[config.mk]
export PLATFORM = ihp-sg13g2
export DESIGN_NAME = divide_iter_flat
export DESIGN_NICKNAME = d
export VERILOG_FILES = /design/src/rtl/divide_iter_if.sv /design/src/rtl/divide_iter.sv /design/src/flat_wrapper.sv
export SDC_FILE = /design/constraint.sdc
export NUM_CORES = 1
export LEC_CHECK = 0
export ABC_AREA = 1
export ABC_CLOCK_PERIOD_IN_PS = 3300
export BUFFER_PORTS_ARGS = -buffer_cell sg13g2_buf_4
export CAP_MARGIN = 10
export CORE_ASPECT_RATIO = 0.8
export CORE_UTILIZATION = 60
export DETAILED_ROUTE_END_ITERATION = 6
export PLACE_DENSITY = 0.83
export SLEW_MARGIN = 20
export SYNTH_ARGS = -nofsm -noshare
export SYNTH_HDL_FRONTEND = slang
export SYNTH_SLANG_ARGS = --single-unit
export TNS_END_PERCENT = 30
[constraint.sdc]
create_clock -name clock -period 3.3 [get_ports clock]
set_input_delay 0.495 -clock clock [delete_from_list [all_inputs] [get_ports clock]]
set_output_delay 0.495 -clock clock [all_outputs]
set_load 0.03 [all_outputs]
[src/rtl/divide_iter_if.sv]
`default_nettype none
// ============================================================================
// divide_iter_if : operand/result handshake bundle for divide_iter
// Revision       : 1.0
// ============================================================================
interface divide_iter_if #(
    parameter int D_WIDTH   = 32,
    parameter int TAG_WIDTH = 8
);
    logic                 in_valid;
    logic                 in_ready;
    logic [D_WIDTH-1:0]   dividend;
    logic [D_WIDTH-1:0]   divisor;
    logic [TAG_WIDTH-1:0] in_tag;
    logic                 out_valid;
    logic                 out_ready;
    logic [D_WIDTH-1:0]   quotient;
    logic [D_WIDTH-1:0]   remainder;
    logic [TAG_WIDTH-1:0] out_tag;
    logic                 div_zero;
    logic                 overflow;

    modport master (
        output in_valid, dividend, divisor, in_tag, out_ready,
        input  in_ready, out_valid, quotient, remainder, out_tag, div_zero, overflow
    );

    modport slave (
        input  in_valid, dividend, divisor, in_tag, out_ready,
        output in_ready, out_valid, quotient, remainder, out_tag, div_zero, overflow
    );
endinterface
`default_nettype wire

[src/rtl/divide_iter.sv]
`default_nettype none
// ============================================================================
// divide_iter : signed Q-format iterative restoring divider with handshake,
//               tag passthrough, divide-by-zero and overflow saturation
// Revision    : 1.0
// ============================================================================
module divide_iter #(
    parameter int Q_BITS         = 10,
    parameter int D_WIDTH        = 32,
    parameter int BITS_PER_CYCLE = 1,
    parameter int TAG_WIDTH      = 8
) (
    input  logic         clock,
    input  logic         reset,
    divide_iter_if.slave bus
);
    localparam int c_NUM_W = D_WIDTH + Q_BITS;
    localparam int c_ITER  = c_NUM_W / BITS_PER_CYCLE;
    localparam int c_CNT_W = $clog2(c_ITER + 1);

    localparam logic [1:0] c_IDLE = 2'd0;
    localparam logic [1:0] c_CALC = 2'd1;
    localparam logic [1:0] c_FIX  = 2'd2;
    localparam logic [1:0] c_DONE = 2'd3;

    localparam logic [c_NUM_W-1:0] c_POS_LIM = {{(Q_BITS+1){1'b0}}, {(D_WIDTH-1){1'b1}}};
    localparam logic [c_NUM_W-1:0] c_NEG_LIM = c_POS_LIM + c_NUM_W'(1);
    localparam logic [D_WIDTH-1:0] c_SAT_POS = {1'b0, {(D_WIDTH-1){1'b1}}};
    localparam logic [D_WIDTH-1:0] c_SAT_NEG = {1'b1, {(D_WIDTH-1){1'b0}}};

    logic [1:0]           r_state;
    logic [1:0]           w_next_state;
    logic [c_CNT_W-1:0]   r_cnt;
    logic [c_NUM_W-1:0]   r_num;
    logic [D_WIDTH-1:0]   r_rem;
    logic [D_WIDTH-1:0]   r_dvs;
    logic                 r_neg_a;
    logic                 r_neg_q;
    logic [TAG_WIDTH-1:0] r_tag;

    logic [D_WIDTH-1:0]   r_quotient;
    logic [D_WIDTH-1:0]   r_remainder;
    logic [TAG_WIDTH-1:0] r_out_tag;
    logic                 r_div_zero;
    logic                 r_overflow;

    logic                 w_in_ready;
    logic                 w_out_valid;
    logic [D_WIDTH-1:0]   w_abs_a;
    logic [D_WIDTH-1:0]   w_abs_b;
    logic [D_WIDTH:0]     w_shift;
    logic [D_WIDTH:0]     w_diff;
    logic                 w_ge;
    logic [D_WIDTH-1:0]   w_rem_step;
    logic [c_NUM_W-1:0]   w_num_step;
    logic                 w_ovf;
    logic [D_WIDTH-1:0]   w_q_fixed;
    logic [D_WIDTH-1:0]   w_r_fixed;

    // Negating MIN wraps back to MIN, which read unsigned is exactly |MIN|.
    assign w_abs_a = bus.dividend[D_WIDTH-1] ? -bus.dividend : bus.dividend;
    assign w_abs_b = bus.divisor[D_WIDTH-1]  ? -bus.divisor  : bus.divisor;

    // r_num shifts numerator bits out of the top while quotient bits enter at the bottom.
    always_comb begin
        w_rem_step = r_rem;
        w_num_step = r_num;
        w_shift    = '0;
        w_diff     = '0;
        w_ge       = 1'b0;
        for (int k = 0; k < BITS_PER_CYCLE; k++) begin
            w_shift    = {w_rem_step, w_num_step[c_NUM_W-1]};
            w_diff     = w_shift - {1'b0, r_dvs};
            w_ge       = (w_shift >= {1'b0, r_dvs});
            w_rem_step = w_ge ? w_diff[D_WIDTH-1:0] : w_shift[D_WIDTH-1:0];
            w_num_step = {w_num_step[c_NUM_W-2:0], w_ge};
        end
    end

    assign w_ovf     = r_neg_q ? (r_num > c_NEG_LIM) : (r_num > c_POS_LIM);
    assign w_q_fixed = r_neg_q ? -r_num[D_WIDTH-1:0] : r_num[D_WIDTH-1:0];
    assign w_r_fixed = r_neg_a ? -r_rem : r_rem;

    always_ff @(posedge clock) begin
        if (!reset) r_state <= c_IDLE;
        else        r_state <= w_next_state;
    end

    always_comb begin
        w_next_state = r_state;
        case (r_state)
            c_IDLE: if (bus.in_valid) w_next_state = (bus.divisor == '0) ? c_FIX : c_CALC;
            c_CALC: if (r_cnt == c_CNT_W'(c_ITER - 1)) w_next_state = c_FIX;
            c_FIX:  w_next_state = c_DONE;
            c_DONE: if (bus.out_ready) w_next_state = c_IDLE;
            default: w_next_state = c_IDLE;
        endcase
    end

    always_comb begin
        w_in_ready  = (r_state == c_IDLE);
        w_out_valid = (r_state == c_DONE);
    end

    always_ff @(posedge clock) begin
        if (!reset) begin
            r_cnt       <= '0;
            r_num       <= '0;
            r_rem       <= '0;
            r_dvs       <= '0;
            r_neg_a     <= 1'b0;
            r_neg_q     <= 1'b0;
            r_tag       <= '0;
            r_quotient  <= '0;
            r_remainder <= '0;
            r_out_tag   <= '0;
            r_div_zero  <= 1'b0;
            r_overflow  <= 1'b0;
        end else begin
            case (r_state)
                c_IDLE: if (bus.in_valid) begin
                    r_num   <= c_NUM_W'(w_abs_a) << Q_BITS;
                    r_rem   <= '0;
                    r_dvs   <= w_abs_b;
                    r_neg_a <= bus.dividend[D_WIDTH-1];
                    r_neg_q <= bus.dividend[D_WIDTH-1] ^ bus.divisor[D_WIDTH-1];
                    r_tag   <= bus.in_tag;
                    r_cnt   <= '0;
                end
                c_CALC: begin
                    r_num <= w_num_step;
                    r_rem <= w_rem_step;
                    r_cnt <= r_cnt + c_CNT_W'(1);
                end
                c_FIX: begin
                    r_out_tag <= r_tag;
                    if (r_dvs == '0) begin
                        r_quotient  <= r_neg_a ? c_SAT_NEG : c_SAT_POS;
                        r_remainder <= '0;
                        r_div_zero  <= 1'b1;
                        r_overflow  <= 1'b0;
                    end else if (w_ovf) begin
                        r_quotient  <= r_neg_q ? c_SAT_NEG : c_SAT_POS;
                        r_remainder <= '0;
                        r_div_zero  <= 1'b0;
                        r_overflow  <= 1'b1;
                    end else begin
                        r_quotient  <= w_q_fixed;
                        r_remainder <= w_r_fixed;
                        r_div_zero  <= 1'b0;
                        r_overflow  <= 1'b0;
                    end
                end
                default: ;
            endcase
        end
    end

    assign bus.in_ready  = w_in_ready;
    assign bus.out_valid = w_out_valid;
    assign bus.quotient  = r_quotient;
    assign bus.remainder = r_remainder;
    assign bus.out_tag   = r_out_tag;
    assign bus.div_zero  = r_div_zero;
    assign bus.overflow  = r_overflow;
endmodule
`default_nettype wire

[src/flat_wrapper.sv]
// flat-port wrapper written by rule: the top's interface ports become plain ports
module divide_iter_flat 
#(
    parameter int Q_BITS         = 10,
    parameter int D_WIDTH        = 32,
    parameter int BITS_PER_CYCLE = 1,
    parameter int TAG_WIDTH      = 8
)
  (clock, reset, bus_in_valid, bus_dividend, bus_divisor, bus_in_tag, bus_out_ready, bus_in_ready, bus_out_valid, bus_quotient, bus_remainder, bus_out_tag, bus_div_zero, bus_overflow);
  divide_iter_if #(.D_WIDTH(D_WIDTH), .TAG_WIDTH(TAG_WIDTH)) bus_i ();
  input  logic clock;
  input  logic reset;
  input wire logic [$bits(bus_i.in_valid)-1:0] bus_in_valid;
  input wire logic [$bits(bus_i.dividend)-1:0] bus_dividend;
  input wire logic [$bits(bus_i.divisor)-1:0] bus_divisor;
  input wire logic [$bits(bus_i.in_tag)-1:0] bus_in_tag;
  input wire logic [$bits(bus_i.out_ready)-1:0] bus_out_ready;
  output wire logic [$bits(bus_i.in_ready)-1:0] bus_in_ready;
  output wire logic [$bits(bus_i.out_valid)-1:0] bus_out_valid;
  output wire logic [$bits(bus_i.quotient)-1:0] bus_quotient;
  output wire logic [$bits(bus_i.remainder)-1:0] bus_remainder;
  output wire logic [$bits(bus_i.out_tag)-1:0] bus_out_tag;
  output wire logic [$bits(bus_i.div_zero)-1:0] bus_div_zero;
  output wire logic [$bits(bus_i.overflow)-1:0] bus_overflow;
  assign bus_i.in_valid = bus_in_valid;
  assign bus_i.dividend = bus_dividend;
  assign bus_i.divisor = bus_divisor;
  assign bus_i.in_tag = bus_in_tag;
  assign bus_i.out_ready = bus_out_ready;
  assign bus_in_ready = bus_i.in_ready;
  assign bus_out_valid = bus_i.out_valid;
  assign bus_quotient = bus_i.quotient;
  assign bus_remainder = bus_i.remainder;
  assign bus_out_tag = bus_i.out_tag;
  assign bus_div_zero = bus_i.div_zero;
  assign bus_overflow = bus_i.overflow;
  divide_iter #(.Q_BITS(Q_BITS), .D_WIDTH(D_WIDTH), .BITS_PER_CYCLE(BITS_PER_CYCLE), .TAG_WIDTH(TAG_WIDTH)) u_core (.clock(clock), .reset(reset), .bus(bus_i));
endmodule
==> results.md <==
* Status: finished, violations left
* Failing checks: fanout limit, setup timing
* Sequential share of the synthesized area at between 40% and 50%
* Worst Reg2Reg Path Length in Cells at 35
* Worst Path Buf+Inv at 6
* Main synth FF type: dfrbpq_1
* Worst-margin pin slew at 0.438 ns
* Critical path data arrival time at about 3.7 ns
* Rows at between 40 and 50
* Area growth syn-to-layout at 27.8%
* Congestion Overflow GR at 0
* Hold Buf Count CTS at 0
* Placer Congestion at 0.534
* Warning count from the yosys run at 1
* Well tap count at 0
* Logic pwr share at between 40% and 50%
* Final WS setup at -0.125 ns
* #FFs+latches synth at ~200
* Worst ir drop on vdd at between 8 and 9 mV
* Fill count at roughly 1,600
* Vias in the first global route at 12,200
* RSZ-0062 raised after global routing: yes
* Root Driver: buf_8
* Worst setup EP type: register
* Final ANT Viol Nets at 0
* Max Cap Viol at 0
* Detailed-placement wirelength estimate at roughly 40,000 um
* Largest family of logic cells by synthesized area: compound AO/OA/AOI/OAI gates
* Vias at roughly 13,000
* Vias per cell at 5.90
* Sequential power share at between 30 and 40%
* Fin nets at roughly 2,200
* R2R Path Start: u_core.r_num[1]$_SDFFE_PN0P_
* Synth Cell Area at approximately 23,000 um^2
* Cells after Synth at around 1,700
* Fin crit share at 104%
* Antenna violations before repair at 0
* Pwr Density at around 380 nW/um^2
* Yosys top cell area share at 42.7%
* Initial DRC count at around 720
* Simple-gate area share of the yosys netlist at 20.6%
* Leak pwr at 0.697 uW
* Die Span X at ~250 um
* Sink Count at between 150 and 200
* Clock Power Share at between 20% and 30%
* Largest fanout on the critical path at 8
* Hold path startpoint: u_core.r_tag[1]$_SDFFE_PN0P_
* Worst path required time at 3.55 ns
* Area post-placement at approximately 27,000 um^2
* Starting Density at between 60% and 70%
* Die area at ~53,000 um^2
* Total Routing Usage GR at between 10% and 20%
* Mux share of post-synthesis cell area at 0%
* Clock Latency Late Sink at about 0.38 ns
* Slew HR at between 80 and 90%
* R2R setup slack at -0.13 ns
* Htree depth at 5
* Pre-CTS WS at -0.191 ns
* Pin count of the biggest net entering global routing at 17
* Fmax at ~0.3 GHz
* I/O pin total at about 150
* Share of layout cells above drive strength 1 at about 15%
* Cell repeated most along the worst path: nor2_2
* Hold Crit Depth at 2
* Switch Pwr at approximately 3800 uW
* Crit path time final at 3.43 ns
* Max-fanout violation count at 1
* Initial DRT Pass Iterations at 5
* Hold WC Path Type: reg -> reg
* Post-synthesis compound-gate area fraction at 21.7%
* Hold Path End: u_core.bus.out_tag[1]$_SDFFE_PN0P_
* CP max stage delay at approximately 0.20 ns
* Switch share at around a third
* Clock transition at the registers of the reported paths at about 0.030 ns
* # port buffers at ~150
* # DRC at 0
* Worst Setup Path Type: reg -> reg
* CTS Buffer Depth at 3
* Synth area leader: dfrbpq_1
* Cell area after layout at between 20,000 and 30,000 um^2
* Final hold violations at 0
* CTS tree: built
* Syn_area_per_cell at 13.7 um^2
* Max Slew Vio Count at 0
* Diode count at 0
* Clk_skew at about 0.012 ns
* CTS Buf Count at slightly below 50
* XOR/XNOR share of the synthesized area at 8.24%
* Synth top area cells: dfrbpq_1 (43%), a21oi_1 (11%), o21ai_1 (9.6%)
* Final setup vio count at 30
* Max stage delay cell, worst path: dfrbpq_2
* CP delay by family, top: simple AND/OR/NAND/NOR gates
* Die height at 209 um
* CORE AREA at 36,900 um^2
* Internal power at around 7000 uW
* First-pass GRT wire length at about 80,000 um
* Routed WL per cell at 24.6 um
* Post-synthesis cell type count at 34
* Total Wirelength at roughly 53,000 um
* CP Launch Type: register
* Worst r2r dst: u_core.bus.remainder[25]$_SDFFE_PN0P_
==> cell usage in the layout (no fill, tap or decap), types with 2 or more instances in the layout <==
master and instances:
nor2b_1 20, nand3b_1 6, buf_1 185, nor2b_2 2
o21ai_1 241, nor2_2 26, and3_1 2, buf_4 153
nand2_1 234, nor3_2 8, inv_2 7, or2_1 4
buf_8 44, nor2_1 132, nor4_2 3, dfrbpq_1 189
buf_2 10, nor4_1 11, a22oi_1 12, a21o_1 14
nor3_1 12, xor2_1 26, nand3_1 39, nand2b_1 26
buf_16 17, nand2b_2 5, xnor2_1 103, inv_1 121
nand2_2 33, and2_1 2, nand4_1 4, tiehi 198
dfrbpq_2 9, a21oi_1 249, a21oi_2 15
==> Yosys cell counts (all sizes together) (15+ instances only) <==
cell    number
inv        123
nand2      267
nand2b      31
a21oi      264
xnor2      103
buf        107
nor2       158
a21o        15
xor2        26
dfrbpq     198
nor2b       22
nor3        20
nand3       39
o21ai      241
==> sequential cells by signal, summed over array words and instances (netlist names) <==
register,flops
u_core.r_dvs,32
u_core.bus.remainder,32
u_core.r_num,42
u_core.bus.overflow,1
u_core.bus.quotient,32
u_core.r_tag,8
u_core.bus.div_zero,1
u_core.bus.out_tag,8
u_core.r_neg_a,1
u_core.r_neg_q,1
u_core.r_rem,32
u_core.r_cnt,6
u_core.r_state,2
==> logic make-up (layout without fill, tap and decap cells) <==
| group | count (synthesis) | in the layout |
|---|---|---|
| compound gates | 533 | 533 |
| simple gates | 570 | 570 |
| buf+inv | 230 | 538 |
| flops | 198 | 198 |
| other cells | 1 | 198 |
| xor+xnor | 129 | 129 |
==> how the worst max path moves through the flow <==
stage,from,end,cells past startpoint
after detailed placement,u_core.r_num[0]$_SDFFE_PN0P_,u_core.bus.remainder[22]$_SDFFE_PN0P_,34
final,u_core.r_num[1]$_SDFFE_PN0P_,u_core.bus.remainder[25]$_SDFFE_PN0P_,35
after CTS,u_core.r_num[0]$_SDFFE_PN0P_,u_core.bus.quotient[22]$_SDFFE_PN0P_,40
after global routing,u_core.r_num[1]$_SDFFE_PN0P_,u_core.bus.remainder[25]$_SDFFE_PN0P_,35
after floorplan,bus_dividend[1],u_core.r_num[40]$_SDFFE_PN0P_,28
after global placement,bus_divisor[0],u_core.r_state[1]$_SDFFE_PN0P_,32
==> power groups by stage <==
stage          clock [uW]  sequential, uW  combinational, uW
4_1_cts              2200            4130               3900
6_report             2210            4140               4550
5_1_grt              2310            4180               4930
2_1_floorplan           0            4170               2690
3_5_place_dp            0            4160               3800
3_3_place_gp            0            4140               3650
==> worst min-delay path, cell delays in order (launching register included) <==
cell	delay, ns
dfrbpq_1	0.16
inv_1	0.04
a21oi_1	0.05
==> per-layer routing <==
layer / vias to the layer above / GRT usage, % / share of wire [%] / wire [um]
Metal1: 6475 / - / - / -
Metal2: 5808 / 29.1 / 49 / 25900
Metal3: 497 / 21.4 / 46 / 24600
Metal4: 4 / 0.180 / 5.1 / 2730
Metal5: - / 0 / 0.032 / 17
==> cell type report <==
| cell class | count | area, um^2 | area share (%) |
|---|---|---|---|
| Clock buffer | 49 | 1500 | 5.18 |
| Multi-Input combinational cell | 1232 | 11700 | 40.2 |
| Sequential cell | 198 | 9720 | 33.5 |
| Inverter | 123 | 695 | 2.39 |
| Timing Repair Buffer | 360 | 3960 | 13.6 |
| Tie cell | 198 | 1440 | 4.95 |
| Clock inverter | 6 | 32.7 | 0.113 |
==> through the flow <==
step                      power, uW  util (%)  cells  setup TNS [ns]  hold WS, ns
final                         10900      78.6   2166           -1.53        0.289
after global routing          11400      78.6   2166          -10.99        0.282
after CTS                     10200      76.6   2122         -0.0884        0.287
after detailed placement       7960      71.9   2041           -2.28        0.278
after global placement         7790      71.9   2040               0        0.272
after floorplan                6860         -   1858               0        0.269
==> repair_timing <==
| action | in CTS | in global routing |
|---|---|---|
| resized for setup | 5 | 92 |
| setup buffers | 26 | 51 |
| endpoints found under the setup margin | 49 | 103 |
| pin swaps | 2 | 22 |
(Power assumes the default switching activity.)
